$ cat config.mk
export PLATFORM = ihp-sg13g2
export DESIGN_NAME = uart_rx
export DESIGN_NICKNAME = d
export VERILOG_FILES = /design/src/rtl/uart_pkg.sv /design/src/rtl/uart_rx_sync.sv /design/src/rtl/uart_rx.sv
export SDC_FILE = /design/constraint.sdc
export NUM_CORES = 1
export LEC_CHECK = 0
export BUFFER_PORTS_ARGS = -buffer_cell sg13g2_buf_2
export CORE_MARGIN = 25
export CORE_UTILIZATION = 35
export CTS_CLUSTER_SIZE = 6
export DETAILED_ROUTE_END_ITERATION = 8
export PLACE_DENSITY_LB_ADDON = 0.12
export SETUP_SLACK_MARGIN = 0.3
export SLEW_MARGIN = 30
export SYNTH_ARGS = -nofsm -noshare
export SYNTH_HDL_FRONTEND = slang
export SYNTH_HIERARCHICAL = 1
export SYNTH_SLANG_ARGS = --single-unit
$ cat constraint.sdc
create_clock -name clk -period 1.4 [get_ports clk]
set_input_delay 0.28 -clock clk [delete_from_list [all_inputs] [get_ports clk]]
set_output_delay 0.28 -clock clk [all_outputs]
set_load 0.02 [all_outputs]
$ cat src/rtl/uart_pkg.sv
// Shared types, sampling constants and majority vote for the 16x UART receiver.
// State PARITY exists only when UART_RX_PARITY_EN is defined.
package uart_pkg;

  typedef enum logic [2:0] {
    S_IDLE,
    S_START,
    S_DATA,
`ifdef UART_RX_PARITY_EN
    S_PARITY,
`endif
    S_STOP,
    S_BREAK
  } rx_state_t;

  localparam int         OVERSAMPLE = 16;
  localparam logic [3:0] SAMPLE_A   = 4'd7;
  localparam logic [3:0] SAMPLE_B   = 4'd8;
  localparam logic [3:0] SAMPLE_C   = 4'd9;
  localparam logic [3:0] LAST_TICK  = 4'(OVERSAMPLE - 1);

  function automatic logic maj3(input logic a, input logic b, input logic c);
    return (a & b) | (a & c) | (b & c);
  endfunction

endpackage

$ cat src/rtl/uart_rx_sync.sv
// Multi-flop synchronizer for the asynchronous rx line; resets to the idle level 1.
module uart_rx_sync #(
  parameter int SYNC_STAGES = 2
) (
  input  logic clk,
  input  logic rst_n,
  input  logic i_d,
  output logic o_q
);

  logic [SYNC_STAGES-1:0] r_sync;

  always_ff @(posedge clk or negedge rst_n) begin
    if (!rst_n) r_sync <= '1;
    else        r_sync <= {r_sync[SYNC_STAGES-2:0], i_d};
  end

  assign o_q = r_sync[SYNC_STAGES-1];

endmodule

$ cat src/rtl/uart_rx.sv
// 16x-oversampling UART receiver with valid/ready output and error pulses.
// Optional parity stage enabled by defining UART_RX_PARITY_EN.
module uart_rx
  import uart_pkg::*;
#(
  parameter int DATA_BITS   = 8,
  parameter int SYNC_STAGES = 2,
  parameter int PARITY_ODD  = 0
) (
  input  logic                 clk,
  input  logic                 rst_n,
  input  logic                 en,
  input  logic                 baud_x16_tick,
  input  logic                 rx,
  output logic [DATA_BITS-1:0] m_data,
  output logic                 m_valid,
  input  logic                 m_ready,
  output logic                 busy,
  output logic                 frame_err,
  output logic                 overrun_err,
  output logic                 parity_err
);

  rx_state_t              r_state;
  logic [3:0]             r_tcnt;
  logic [3:0]             r_bidx;
  logic [DATA_BITS-1:0]   r_shift;
  logic                   r_sa;
  logic                   r_sb;
  logic                   r_par_bad;
  logic                   r_par_err;
  logic                   w_rx_s;
  logic                   w_maj;

  uart_rx_sync #(.SYNC_STAGES(SYNC_STAGES)) u_sync (
    .clk   (clk),
    .rst_n (rst_n),
    .i_d   (rx),
    .o_q   (w_rx_s)
  );

  // Third vote is the live sample at SAMPLE_C
  assign w_maj = maj3(r_sa, r_sb, w_rx_s);
  assign busy  = (r_state != S_IDLE);

`ifdef UART_RX_PARITY_EN
  localparam logic PAR_ODD = (PARITY_ODD != 0);
  assign parity_err = r_par_err;
`else
  assign parity_err = 1'b0;
`endif

  always_ff @(posedge clk or negedge rst_n) begin
    if (!rst_n) begin
      r_state     <= S_IDLE;
      r_tcnt      <= '0;
      r_bidx      <= '0;
      r_shift     <= '0;
      r_sa        <= 1'b1;
      r_sb        <= 1'b1;
      r_par_bad   <= 1'b0;
      r_par_err   <= 1'b0;
      m_data      <= '0;
      m_valid     <= 1'b0;
      frame_err   <= 1'b0;
      overrun_err <= 1'b0;
    end else begin
      frame_err   <= 1'b0;
      overrun_err <= 1'b0;
      r_par_err   <= 1'b0;
      if (m_valid && m_ready) m_valid <= 1'b0;

      if (!en) begin
        r_state <= S_IDLE;
        r_tcnt  <= '0;
      end else if (baud_x16_tick) begin
        if (r_state != S_IDLE) r_tcnt <= r_tcnt + 4'd1;
        if (r_tcnt == SAMPLE_A) r_sa <= w_rx_s;
        if (r_tcnt == SAMPLE_B) r_sb <= w_rx_s;

        case (r_state)
          S_IDLE: begin
            if (!w_rx_s) begin
              r_state   <= S_START;
              r_tcnt    <= '0;
              r_par_bad <= 1'b0;
            end
          end
          S_START: begin
            if (r_tcnt == SAMPLE_C && w_maj) begin
              r_state <= S_IDLE;
              r_tcnt  <= '0;
            end else if (r_tcnt == LAST_TICK) begin
              r_state <= S_DATA;
              r_bidx  <= '0;
            end
          end
          S_DATA: begin
            if (r_tcnt == SAMPLE_C) r_shift <= {w_maj, r_shift[DATA_BITS-1:1]};
            if (r_tcnt == LAST_TICK) begin
              if (r_bidx == 4'(DATA_BITS - 1)) begin
`ifdef UART_RX_PARITY_EN
                r_state <= S_PARITY;
`else
                r_state <= S_STOP;
`endif
              end else begin
                r_bidx <= r_bidx + 4'd1;
              end
            end
          end
`ifdef UART_RX_PARITY_EN
          S_PARITY: begin
            if (r_tcnt == SAMPLE_C && (w_maj != ((^r_shift) ^ PAR_ODD))) begin
              r_par_err <= 1'b1;
              r_par_bad <= 1'b1;
            end
            if (r_tcnt == LAST_TICK) r_state <= S_STOP;
          end
`endif
          S_STOP: begin
            if (r_tcnt == SAMPLE_C) begin
              if (w_maj) begin
                // Leave at mid-stop so the next start edge is never missed
                r_state <= S_IDLE;
                r_tcnt  <= '0;
                if (!r_par_bad) begin
                  if (!m_valid || m_ready) begin
                    m_data  <= r_shift;
                    m_valid <= 1'b1;
                  end else begin
                    overrun_err <= 1'b1;
                  end
                end
              end else begin
                frame_err <= 1'b1;
                r_state   <= S_BREAK;
              end
            end
          end
          S_BREAK: begin
            if (w_rx_s) begin
              r_state <= S_IDLE;
              r_tcnt  <= '0;
            end
          end
          default: begin
            r_state <= S_IDLE;
            r_tcnt  <= '0;
          end
        endcase
      end
    end
  end

endmodule

Yosys cells after proc, flatten, opt, wreduce, memory -nomap -nowiden
Cells that the tools add are included.
{"block": "op_classes", "reduce_logical": 13, "order_cmp": 0, "n_bitwise": 5, "n_mux": 43, "n_div": 0, "n_mul": 0, "eq_ne": 20, "shifts": 0, "addsub": 2}
{"op": "$mux 4", "n": 12}
{"op": "$mux 3", "n": 10}
{"op": "$pmux 4 s5", "n": 1}
{"op": "$mux 1", "n": 18}
{"op": "$pmux 3 s5", "n": 1}
{"op": "$reduce_and 7->1", "n": 2}
{"op": "$eq 4x4->1 const B", "n": 3}
{"op": "$ne 3x3->1 const B", "n": 4}
{"op": "$add 4x1->4 const B", "n": 2}
{"op": "$eq 4x3->1 const B", "n": 2}
{"op": "$ne 2x2->1 const B", "n": 4}
{"op": "$pmux 4 s2", "n": 1}
{"op": "$eq 3x2->1 const B", "n": 2}
{"op": "$reduce_and 3->1", "n": 2}
{"op": "$reduce_and 6->1", "n": 1}
{"op": "$ne 4x4->1 const B", "n": 1}
{"op": "$reduce_and 4->1", "n": 1}
{"op": "$and 1x1->1", "n": 3}
{"op": "$eq 3x1->1 const B", "n": 1}
{"op": "$eq 3x3->1 const B", "n": 1}
{"op": "$logic_not 3->1", "n": 1}
{"op": "$ne 3x2->1 const B", "n": 1}
{"op": "$reduce_bool 3->1", "n": 1}
{"op": "$logic_and 1x1->1", "n": 2}
{"op": "5 further kinds", "n": 6}
{"block": "word_totals", "inputBits": 6, "wordCells": 94, "mem_bits_rw": 0, "latch_bits": 0, "n_memories": 0, "rom_bits": 0, "ff_bits": 34, "out_inout_bits": 13}

Depth between registers and ports, before layout
Gate-level depths: netlist of the first run.
{"block": "logic_depth", "depth_word": 8, "mapped_depth": 8, "mapped_depth_nobuf": 6}

Cells and area by module
Netlist of the first run, hierarchy kept.
{"mod": "uart_rx", "cells_each": 169, "instances": 1, "seq_area_each_um2": 1567.6, "area_each_um2": 3026.4}
{"mod": "uart_rx_sync", "cells_each": 4, "instances": 1, "seq_area_each_um2": 98.0, "area_each_um2": 112.5}

Least setup slack after synthesis of the first run
No wires, ideal clock.
{"block": "synth_path", "kind": "input to register", "startpoint": "in baud_x16_tick", "endpoint": "reg m_data[0]", "setup_slack_ns": 0.296, "path_buffers": 2, "t_required_ns": 1.281, "t_arrival_ns": 0.985, "cell_stages": 7, "setup_time_ns": 0.119, "cell_sequence": "buf_4 -> nand2_2 -> nor2_2 -> nand4_1 -> nand2b_1 -> buf_4 -> mux2_1"}
{"block": "synth_between", "elab_chain_cells": 1}
{"element": "start: declaration", "line_no": "uart_rx.sv:13", "text": "input logic baud_x16_tick,"}
{"element": "$reduce_and 6->1 (no source line)"}
{"element": "end signal: assignment", "line_no": "uart_rx.sv:129", "text": "m_data <= r_shift;"}
{"element": "end: declaration", "line_no": "uart_rx.sv:15", "text": "output logic [DATA_BITS-1:0] m_data,"}
Every way passes these cells.
A chain may end at the register's enable or synchronous reset.

Final worst setup path of the first run
{"block": "layout_path", "startpoint": "reg r_state[2]", "endpoint": "reg m_valid"}
{"block": "layout_between", "elab_chain_cells": 4}
{"element": "start: declaration", "line_no": "uart_rx.sv:24", "text": "rx_state_t r_state;"}
{"element": "start signal: assignment", "line_no": "uart_rx.sv:55", "text": "r_state <= S_IDLE;"}
{"element": "start signal: assignment", "line_no": "uart_rx.sv:74", "text": "r_state <= S_IDLE;"}
{"element": "start signal: assignment", "line_no": "uart_rx.sv:84", "text": "r_state <= S_START;"}
{"element": "$eq 3x2->1", "line_no": "uart_rx.sv:81", "text": "case (r_state)"}
{"element": "$mux 1", "line_no": "uart_rx.sv:81"}
{"element": "$mux 1", "line_no": "uart_rx.sv:76", "text": "end else if (baud_x16_tick) begin"}
{"element": "$mux 1", "line_no": "uart_rx.sv:73", "text": "if (!en) begin"}
{"element": "end signal: assignment", "line_no": "uart_rx.sv:64", "text": "m_valid <= 1'b0;"}
{"element": "end signal: assignment", "line_no": "uart_rx.sv:71", "text": "if (m_valid && m_ready) m_valid <= 1'b0;"}
{"element": "end signal: assignment", "line_no": "uart_rx.sv:130", "text": "m_valid <= 1'b1;"}
{"element": "end: declaration", "line_no": "uart_rx.sv:16", "text": "output logic m_valid,"}
Every way passes these cells.

==> metrics.md, run 1 <==
| Metric | Value |
|---|---|
| Result of the run | `complete, no violations` |
| Clock-pin slew on the worst setup and hold paths | `~0.04 ns` |
| Final design utilization | `between 40% and 50%` |
| Share of post-route cells with drive strength above 1 | `25.2%` |
| Pint | `1.62 mW` |
| Top area cells in the synthesized netlist | `sg13g2_dfrbpq_1 (53%), sg13g2_mux2_1 (9.8%), sg13g2_a21oi_1 (3.2%), sg13g2_nor2_1 (2.8%), sg13g2_nand2_1 (2.5%)` |
| CTS root buffer | `sg13g2_buf_4` |
| Fraction of power consumed by combinational cells | `5.6%` |
| Cell count after placement | `193` |
| Cell area after synthesis | `3140 um2` |
| Vias in the first global route | `around 1.5k` |
| # port buffers | `17` |
| Post-detailed-routing wire length | `5.77 mm` |
| Post-layout nets | `240` |
| Fillers | `538` |
| Post-Route Skew | `0.00556 ns` |
| Number of inserted diodes | `0` |
| Syn_area_per_cell | `18.1 um2` |
| Commonest cells in the synthesized netlist | `sg13g2_dfrbpq_1 (34), sg13g2_mux2_1 (17), sg13g2_nor2_1 (12)` |
| Maximum number of pins on one net before global-route repair | `9` |
| Cell count after synthesis | `173` |
| Unrepaired setup endpoints after global routing | `true` |
| Vias per inst | `5.80` |
| Clock network fraction of total power | `between 20 and 30%` |
| Io pins | `19` |
| Setup slack of the critical path after layout | `0.302 ns` |
| Critical Path Most Common Cell | `sg13g2_buf_1` |
| Number of buffers created by CTS | `9` |
| Area of the core region | `8530 um2` |
| Number of placement rows | `24` |
| Number of buffers on the longest clock path | `2` |
| Area grow syn2layout | `18.7%` |
| DIE WIDTH | `145 um` |
| # Max-Cap Violations | `0` |
| Peak supply drop | `3920 uV` |
| Category of the most critical setup path | `flop to flop` |
| Tapcell count | `0` |
| HPWL Detailed | `4.05 mm` |
| Fmax achieved | `911 MHz` |
| Initial antenna violation count | `0` |
| Post-synth net total | `179` |
| Primary FF master, synth | `sg13g2_dfrbpq_1` |
| Leakage power | `314 nW` |
| Flops & latches, synth | `34` |
| Stage delay of the slowest cell on the critical path | `0.23 ns` |
| Library cells used by synthesis | `30` |
| Part of the Yosys area used for sequential elements | `53.1%` |
| Post-route setup TNS | `0 ns` |
| Proportion of netlist area held by the largest area contributor | `53.1%` |
| Synthesis warning total | `4` |
| Power density normalized to cell area | `just over 500 nW/um2` |
| Setup-failing EPs final | `0` |
| Leading cell type by number of instances after synthesis | `sg13g2_dfrbpq_1` |
| First-pass GRT wire length | `9.22 mm` |
| Post-route total power | `1.94 mW` |
| Routed length per instance | `~24 um` |
| Filler-free cell count of the finished design | `238` |
| Pins over their slew limit | `0` |
| Flop pwr share | `between 60% and 70%` |
| Net switching power | `0.318 mW` |
| Final hold violation count | `0` |
| Clock tree from TritonCTS | `done` |
| Clock net sink count | `34` |
| Source-to-sink clock delay at the later pin of the worst-skew pair | `0.23 ns` |
| Cell type with the largest total area after synthesis | `sg13g2_dfrbpq_1` |
| Cell Chain, Critical Path | `nand2b_2 > nor2_2 > nand4_1 > buf_1 > buf_1 > buf_1 > buf_1 > buf_2 > nand2_2` |
| Max-fanout violation count | `0` |
| Total overflow reported by the global router | `0` |
| Final cycle utilization of the critical path | `78.4%` |
| Initial cell density of the core | `36.8%` |
| Antenna violation net count after detailed routing | `0` |
| Worst Max-Slew Pin Slew | `0.242 ns` |
| Die Outline Area | `20900 um2` |
| Total track usage | `3.99%` |
| Signal arrival time at the worst endpoint | `1.21 ns` |
| Switch share | `16.4%` |
| Drt initial violations | `around 100` |
| Slowest cell on the critical path | `sg13g2_dfrbpq_2` |
| Path type of the worst min-delay path | `input pin to flop` |
| Crit path capture type | `flop` |
| H-tree depth | `3` |
| Category of the worst setup path launch point | `flop` |
| Required time of the critical path | `between 1.5 and 2 ns` |
| Post-detailed-route DRC marker count | `0` |
| Max_slew headroom | `90.4%` |
| Minimum period implied by the final worst setup slack | `1.10 ns` |
| Peak fanout along the critical path | `7` |
| Post-Place Setup Slack | `about 0.16 ns` |
| First-pass detailed-route iteration total | `4` |
| Vias after detailed routing | `1380` |
| CTS Hold Bufs | `0` |
| Vertical extent of the die | `145 um` |
| Placer Congestion | `0.472` |
## per-stage QoR
step / hold slack [ns] / area (um2)
floorplan: 0.184 / 3140
global placement: 0.187 / 3270
detailed placement: 0.184 / 3270
CTS: 0.144 / 3580
global route: 0.131 / 3730
finish: 0.159 / 3730
## path summary, 6_finish.rpt
| path | start | slack [ns] | to | depth (start not counted) |
|---|---|---|---|---|
| worst min register to register | u_sync/r_sync[0] | 0.20 | u_sync/r_sync[1] | 0 |
| worst min-delay path | rx | 0.16 | u_sync/r_sync[0] | 2 |
| min in group asynchronous | rst_n | 0.28 | r_bidx[1] | 1 |
| worst max-delay path | r_state[2] | 0.30 | m_valid | 9 |
| max in group asynchronous | rst_n | 0.81 | r_tcnt[2] | 2 |
| worst max register to register | r_state[2] | 0.30 | m_valid | 9 |
## routing by layer
metal   GRT usage (%)  vias to the layer above  wire length (um)
Metal1              -                      749                 -
Metal2           9.69                      615              3030
Metal3           6.59                       16              2630
Metal4              0                        0               108
Metal5              0                        -                 0
## cell families after synthesis
| kind of cell | share of synthesized area, % |
|---|---|
| and+or+nand+nor | 20.4 |
| DFF | 53.1 |
| AOI/OAI and AO/OA | 10.1 |
| buffers and inverters | 5.43 |
| muxes | 9.83 |
| xor gates and xnor gates | 0.925 |
| other | 0.231 |
## final cells by class
type | count | area, um2 | area share (%)
inverter | 10 | 63.5 | 1.70
tie | 1 | 7.26 | 0.195
timing repair buffer | 59 | 486 | 13.0
sequential | 34 | 1680 | 45.1
clock buffer | 9 | 131 | 3.51
multi-input combinational | 119 | 1320 | 35.5
clock inverter | 6 | 32.7 | 0.876
## cell usage in the layout, fill, tap and decap left out, types with 9 or more instances in the layout
master / synthesis / routed
sg13g2_buf_4: 4 / 11
sg13g2_dfrbpq_2: 0 / 9
sg13g2_a21oi_1: 11 / 11
sg13g2_inv_1: 8 / 13
sg13g2_dfrbpq_1: 34 / 25
sg13g2_nor2_1: 12 / 11
sg13g2_buf_2: 1 / 24
sg13g2_nand2_1: 11 / 9
sg13g2_mux2_1: 17 / 17
sg13g2_buf_1: 3 / 33
## repair_timing
item / 4_1_cts / 5_1_grt
resized for setup: 11 / 15
setup endpoints to repair: 21 / 27
setup buffers: 15 / 15
pin swaps: 4 / 12
## power groups by stage
stage               clock [mW]  sequential [mW]  combinational, mW
floorplan                    0             1.35             0.0599
global placement             0             1.35             0.0908
detailed placement           0             1.35             0.0926
CTS                      0.503             1.33              0.102
global route             0.553             1.34              0.123
finish                   0.490             1.34              0.109
## sequential cells by signal (all words and copies together) (netlist names)
signal         count
overrun_err        1
r_sa               1
m_data             8
r_tcnt             4
m_valid            1
r_state            3
r_sb               1
r_shift            8
u_sync/r_sync      2
r_bidx             4
frame_err          1
## critical path: cells and delay by family, from the launching register on
family / cells / cell delay, ns
and+or+nand+nor: 4 / 0.40
buffers and inverters: 5 / 0.35
DFF: 1 / 0.23
No activity file was read; power rests on OpenSTA's default activity.
==> run 2: changes to the inputs <==
==> constraint.sdc (replaced) <==
create_clock -name clk -period 0.96 [get_ports clk]
set_input_delay 0.192 -clock clk [delete_from_list [all_inputs] [get_ports clk]]
set_output_delay 0.192 -clock clk [all_outputs]
set_load 0.02 [all_outputs]
==> metrics.md, run 2 (synthesized netlist as in run 1, its figures left out) <==
| Metric | Value |
|---|---|
| Power density normalized to cell area | `674 nW/um2 (was 520 nW/um2)` |
| Number of placement rows | `24 (unchanged)` |
| # port buffers | `17 (unchanged)` |
| Source-to-sink clock delay at the later pin of the worst-skew pair | `0.22 ns (was 0.23 ns)` |
| Initial cell density of the core | `36.8% (unchanged)` |
| Total track usage | `4.14% (was 3.99%)` |
| Result of the run | `finished, violations left (was complete, no violations)` |
| Vias after detailed routing | `1503 (was 1380)` |
| Final design utilization | `50.0% (was 43.7%)` |
| Max-fanout violation count | `0 (unchanged)` |
| Minimum period implied by the final worst setup slack | `1.06 ns (was 1.10 ns)` |
| DIE WIDTH | `145 um (unchanged)` |
| Commonest non-fill, non-tap cell in the layout | `sg13g2_buf_1 (unchanged)` |
| Startpoint of the lowest-slack register-to-register path | `r_tcnt[2] (was r_state[2])` |
| Die Outline Area | `20900 um2 (unchanged)` |
| Final hold violation count | `0 (unchanged)` |
| # Max-Cap Violations | `0 (unchanged)` |
| Metal4 global-route usage | `0.0856% (was 0%)` |
| Post-layout nets | `275 (was 240)` |
| Final cycle utilization of the critical path | `110% (was 78.4%)` |
| Setup slack of the critical path after layout | `-0.0992 ns (was 0.302 ns)` |
| Crit path from | `r_tcnt[2] (was r_state[2])` |
| Fin area | `4270 um2 (was 3730 um2)` |
| Setup-failing EPs final | `26 (was 0)` |
| HPWL Detailed | `4.33 mm (was 4.05 mm)` |
| Post-route setup TNS | `-1.78 ns (was 0 ns)` |
| Total overflow reported by the global router | `0 (unchanged)` |
| Commonest non-fill, non-tap cells in the layout | `sg13g2_buf_1 (60), sg13g2_dfrbpq_2 (19), sg13g2_buf_2 (19) (was sg13g2_buf_1 (33), sg13g2_dfrbpq_1 (25), sg13g2_buf_2 (24))` |
| Internal reg-to-reg setup slack | `-0.1 ns (was 0.30 ns)` |
| Number of buffers created by CTS | `9 (unchanged)` |
| Tapcell count | `0 (unchanged)` |
| Vias in the first global route | `1628 (was 1457)` |
| Initial antenna violation count | `0 (unchanged)` |
| H-tree depth | `3 (unchanged)` |
| Pins over their slew limit | `0 (unchanged)` |
| Max_slew headroom | `91.0% (was 90.4%)` |
| First-pass detailed-route iteration total | `4 (unchanged)` |
| Io pins | `19 (unchanged)` |
| Antenna violation net count after detailed routing | `0 (unchanged)` |
| Share of post-route cells with drive strength above 1 | `30.7% (was 25.2%)` |
| Routed length per instance | `22.7 um (was 24.2 um)` |
| First-pass GRT wire length | `9.86 mm (was 9.22 mm)` |
| Top Usage Layer GRT | `Metal2 (unchanged)` |
| Placed instance area | `3620 um2 (was 3270 um2)` |
| Path type of the worst min-delay path | `input pin to flop (unchanged)` |
| Crit path capture type | `flop (unchanged)` |
| Required time of the critical path | `1.05 ns (was 1.51 ns)` |
| Number of buffers on the longest clock path | `2 (unchanged)` |
| Drt initial violations | `90 (was 101)` |
| Fmax achieved | `944 MHz (was 911 MHz)` |
| Worst hold margin | `0.0816 ns (was 0.159 ns)` |
| Metal2 track demand over resource | `10.3% (was 9.69%)` |
| Failing checks | `negative setup slack` |
| Filler-free cell count of the finished design | `274 (was 238)` |
| Post-Route Skew | `0.00922 ns (was 0.00556 ns)` |
| Startpoint of the tightest hold check path | `rx (unchanged)` |
| Placer Congestion | `0.461 (was 0.472)` |
| Vias per inst | `5.49 (was 5.80)` |
| Cell count after placement | `233 (was 193)` |
| Category of the worst setup path launch point | `flop (unchanged)` |
| Post-detailed-route DRC marker count | `0 (unchanged)` |
| Area of the core region | `8530 um2 (unchanged)` |
| Signal arrival time at the worst endpoint | `1.15 ns (was 1.21 ns)` |
| CTS root buffer | `sg13g2_buf_4 (unchanged)` |
| Clock tree from TritonCTS | `done (unchanged)` |
| Clock-pin slew on the worst setup and hold paths | `0.04 ns (about the same)` |
| Post-detailed-routing wire length | `6.21 mm (was 5.77 mm)` |
| Category of the most critical setup path | `flop to flop (unchanged)` |
| Vertical extent of the die | `145 um (unchanged)` |
| Peak supply drop | `6560 uV (was 3920 uV)` |
| Clock net sink count | `34 (unchanged)` |
| Maximum number of pins on one net before global-route repair | `9 (unchanged)` |
| Post-Place Setup Slack | `-0.100 ns (was 0.158 ns)` |
| Unrepaired setup endpoints after global routing | `true (unchanged)` |
| Peak fanout along the critical path | `3 (was 7)` |
| Regs by FF count | `m_data: 8 flops, r_shift: 8 flops (unchanged)` |
| Leakage power | `292 nW (was 314 nW)` |
| Number of inserted diodes | `0 (unchanged)` |
| Area grow syn2layout | `36.0% (was 18.7%)` |
| Worst Max-Slew Pin Slew | `0.225 ns (was 0.242 ns)` |
| Post-route total power | `2.88 mW (was 1.94 mW)` |
| Metal3 routing resource usage after global routing | `6.58% (was 6.59%)` |
==> run 2: repair_timing <==
item / in CTS / in global routing
hold buffers: 0 / 0
resized for setup: 37 / 10
setup buffers: 14 / 11
setup endpoints to repair: 44 / 44
pin swaps: 12 / 8
==> run 2: power by group <==
part,total (mW),switching [mW],internal (mW)
logic,0.200,0.108,0.0917
clock network,0.728,0.354,0.374
registers,1.95,0.0138,1.94
total,2.88,0.476,2.40
==> run 2: cell type report <==
class	instances	area, um2
sequential	34	1700
timing repair buffer	94	969
fill	512	4270
clock inverter	6	32.7
tie	1	7.26
inverter	10	63.5
multi-input combinational	119	1360
clock buffer	10	138
==> run 2: worst max-delay path, cell delays in order (launching register included) <==
cell             delay (ns)
sg13g2_dfrbpq_2        0.20
sg13g2_nor2_2          0.04
sg13g2_buf_1           0.06
sg13g2_buf_2           0.07
sg13g2_and4_1          0.09
sg13g2_a221oi_1        0.18
sg13g2_buf_2           0.13
sg13g2_nand4_1         0.09
sg13g2_o21ai_1         0.06
==> run 2: worst paths after layout <==
kind,to,depth (start not counted)
setup / recovery,r_tcnt[3],8
hold / removal,u_sync/r_sync[0],2
setup reg to reg,r_tcnt[3],8
hold reg to reg,u_sync/r_sync[1],0
max in group asynchronous,r_shift[0],2
min in group asynchronous,m_data[4],1
==> run 2: per-layer routing <==
layer | vias to the layer above | wire length, um | share of wire [%]
Metal3 | 18 | 2570 | 41
Metal2 | 668 | 3490 | 56
Metal1 | 817 | - | -
Metal5 | - | 0 | 0
Metal4 | 0 | 158 | 2.5
==> run 3: changes to the inputs <==
--- a/config.mk
+++ b/config.mk
@@ -6,12 +6,14 @@
 export NUM_CORES = 1
 export LEC_CHECK = 0
 export BUFFER_PORTS_ARGS = -buffer_cell sg13g2_buf_2
+export CELL_PAD_IN_SITES_DETAIL_PLACEMENT = 0
+export CELL_PAD_IN_SITES_GLOBAL_PLACEMENT = 1
 export CORE_MARGIN = 25
 export CORE_UTILIZATION = 35
 export CTS_CLUSTER_SIZE = 6
 export DETAILED_ROUTE_END_ITERATION = 8
 export PLACE_DENSITY_LB_ADDON = 0.12
-export SETUP_SLACK_MARGIN = 0.3
+export SETUP_SLACK_MARGIN = 0.05
 export SLEW_MARGIN = 30
 export SYNTH_ARGS = -nofsm -noshare
 export SYNTH_HDL_FRONTEND = slang
==> metrics.md, run 3 (synthesized netlist as in run 1, its figures left out) <==
| Metric | Value |
|---|---|
| Unrepaired setup endpoints after global routing | `true (unchanged)` |
| Path type of the worst min-delay path | `input pin to flop (unchanged)` |
| Die Outline Area | `20900 um2 (unchanged)` |
| Failing checks | `negative setup slack (unchanged)` |
| Worst Max-Slew Pin Slew | `0.188 ns (was 0.225 ns)` |
| Maximum number of pins on one net before global-route repair | `9 (unchanged)` |
| Post-route total power | `2.89 mW (was 2.88 mW)` |
| Antenna violation net count after detailed routing | `0 (unchanged)` |
| Gate family responsible for the most delay along the worst path | `simple AND/OR/NAND/NOR gates (was buffers and inverters)` |
| Max-fanout violation count | `0 (unchanged)` |
| Post-detailed-route DRC marker count | `0 (unchanged)` |
| Source-to-sink clock delay at the later pin of the worst-skew pair | `0.22 ns (about the same)` |
| Post-detailed-routing wire length | `6.28 mm (was 6.21 mm)` |
| Power density normalized to cell area | `702 nW/um2 (was 674 nW/um2)` |
| # Max-Cap Violations | `0 (unchanged)` |
| Leakage power | `296 nW (was 292 nW)` |
| H-tree depth | `3 (unchanged)` |
| Vertical extent of the die | `145 um (unchanged)` |
| Total track usage | `4.31% (was 4.14%)` |
| Fraction of power consumed by combinational cells | `7.4% (was 6.9%)` |
| Result of the run | `finished, violations left (unchanged)` |
| Vias in the first global route | `1585 (was 1628)` |
| Crit path capture type | `flop (unchanged)` |
| Initial cell density of the core | `36.8% (unchanged)` |
| Category of the worst setup path launch point | `flop (unchanged)` |
| Flop pwr share | `67.4% (was 67.8%)` |
| Number of cells on the critical path | `6 (was 8)` |
| Clock network fraction of total power | `25.2% (was 25.3%)` |
| Internal reg-to-reg setup slack | `-0.10 ns (was -0.1 ns)` |
| Peak fanout along the critical path | `8 (was 3)` |
| Minimum period implied by the final worst setup slack | `1.06 ns (about the same)` |
| Total overflow reported by the global router | `0 (unchanged)` |
| # port buffers | `17 (unchanged)` |
| DIE WIDTH | `145 um (unchanged)` |
| Path depth of the worst reg2reg path | `6 (was 8)` |
| Net switching power | `0.482 mW (was 0.476 mW)` |
| Clock tree from TritonCTS | `done (unchanged)` |
| Clock net sink count | `34 (unchanged)` |
| Final hold violation count | `0 (unchanged)` |
| Area of the core region | `8530 um2 (unchanged)` |
| Category of the most critical setup path | `flop to flop (unchanged)` |
| Initial antenna violation count | `0 (unchanged)` |
| Final cycle utilization of the critical path | `110% (about the same)` |
| Area grow syn2layout | `31.4% (was 36.0%)` |
| Signal arrival time at the worst endpoint | `1.16 ns (was 1.15 ns)` |
| HPWL Detailed | `4.66 mm (was 4.33 mm)` |
| Max_slew headroom | `92.5% (was 91.0%)` |
| Peak supply drop | `5620 uV (was 6560 uV)` |
| Cell Chain, Critical Path | `nor2_2 > and3_1 > nand4_1 > nand2b_1 > buf_4 > mux2_1 (was nor2_2 > buf_1 > buf_2 > and4_1 > a221oi_1 > buf_2 > nand4_1 > o21ai_1)` |
| Switch share | `16.7% (was 16.5%)` |
| Vias per inst | `5.58 (was 5.49)` |
| Io pins | `19 (unchanged)` |
| Post-layout nets | `279 (was 275)` |
| Endpoint of the lowest-slack register-to-register path | `m_data[5] (was r_tcnt[3])` |
| Crit path from | `r_tcnt[1] (was r_tcnt[2])` |
| Startpoint of the lowest-slack register-to-register path | `r_tcnt[1] (was r_tcnt[2])` |
| Placer Congestion | `0.462 (was 0.461)` |
| Regs by FF count | `m_data: 8 flops, r_shift: 8 flops (unchanged)` |
| Number of buffers created by CTS | `9 (unchanged)` |
| Clock-pin slew on the worst setup and hold paths | `0.04 ns (about the same)` |
| Required time of the critical path | `1.06 ns (was 1.05 ns)` |
| Buffers & Inverters on Critical Path | `1 (was 3)` |
| Fmax achieved | `943 MHz (was 944 MHz)` |
| Vias after detailed routing | `1552 (was 1503)` |
| Drt initial violations | `92 (was 90)` |
| Slowest cell on the critical path | `sg13g2_dfrbpq_2 (unchanged)` |
| First-pass detailed-route iteration total | `4 (unchanged)` |
| Routed length per instance | `22.6 um (was 22.7 um)` |
| CTS root buffer | `sg13g2_buf_4 (unchanged)` |
| CTS Hold Bufs | `0 (unchanged)` |
| Capturing element of the worst setup path | `m_data[5] (was r_tcnt[3])` |
| Stage delay of the slowest cell on the critical path | `0.20 ns (about the same)` |
| Pins over their slew limit | `0 (unchanged)` |
| First-pass GRT wire length | `10.2 mm (was 9.86 mm)` |
| Commonest non-fill, non-tap cell in the layout | `sg13g2_buf_1 (unchanged)` |
| Setup-failing EPs final | `27 (was 26)` |
| Setup slack of the critical path after layout | `-0.100 ns (was -0.0992 ns)` |
| Commonest non-fill, non-tap cells in the layout | `sg13g2_buf_1 (57), sg13g2_buf_2 (35), sg13g2_dfrbpq_1 (25) (was sg13g2_buf_1 (60), sg13g2_dfrbpq_2 (19), sg13g2_buf_2 (19))` |
| Post-Route Skew | `0.00672 ns (was 0.00922 ns)` |
| Pint | `2.41 mW (was 2.40 mW)` |
| Share of post-route cells with drive strength above 1 | `28.4% (was 30.7%)` |
| Final design utilization | `48.3% (was 50.0%)` |
| Number of placement rows | `24 (unchanged)` |
| Tapcell count | `0 (unchanged)` |
| Number of inserted diodes | `0 (unchanged)` |
| Number of buffers on the longest clock path | `2 (unchanged)` |
[run 3: cell count changes in the layout (fill, tap and decap cells not counted), sizes merged]
cell,change
buf,+4
[run 3: final cells by class]
type / instances / area [um2]
inverters: 10 / 63.5
clock inverters: 6 / 32.7
tie cells: 1 / 7.26
clock buffers: 10 / 138
repair buffers: 98 / 853
fillers: 513 / 4410
multi-input cells: 119 / 1350
flip-flops and latches: 34 / 1680
[run 3: metrics by stage]
stage	hold WS, ns	cells	setup slack (ns)	TNS (ns)	cell area [um2]
CTS	0.0657	276	-0.0938	-1.51	4060
finish	0.0782	278	-0.100	-1.78	4120
global route	0.0602	278	-0.184	-4.06	4120
detailed placement	0.190	242	-0.115	-1.82	3700
global placement	0.189	242	-0.0891	-1.43	3700
floorplan	0.184	173	-0.0501	-0.525	3170
[run 3: repair_timing]
action,CTS,global route
setup endpoints to repair,27,33
setup buffers,20,7
gates resized for setup,14,15
pin swaps,18,11
[run 3: power groups by stage]
stage	logic [mW]	registers, mW	clock network (mW)
finish	0.215	1.95	0.730
global route	0.238	1.95	0.812
CTS	0.209	1.95	0.752
detailed placement	0.182	1.97	0
global placement	0.178	1.97	0
floorplan	0.0905	1.97	0
[run 3: how the worst min path moves through the flow]
stage | startpoint | cells past startpoint | slack (ns) | endpoint
6_report | rx | 2 | 0.08 | u_sync/r_sync[0]
5_1_grt | rx | 2 | 0.06 | u_sync/r_sync[0]
4_1_cts | rx | 2 | 0.07 | u_sync/r_sync[0]
3_5_place_dp | u_sync/r_sync[0] | 0 | 0.19 | u_sync/r_sync[1]
3_3_place_gp | u_sync/r_sync[0] | 0 | 0.19 | u_sync/r_sync[1]
2_1_floorplan | u_sync/r_sync[0] | 0 | 0.18 | u_sync/r_sync[1]
[run 3: layer usage]
metal | up-vias | wire length, um | GRT usage (%)
Metal1 | 833 | - | -
Metal2 | 688 | 3630 | 11.7
Metal3 | 29 | 2500 | 6.13
Metal4 | 2 | 143 | 0
Metal5 | - | 7 | 0
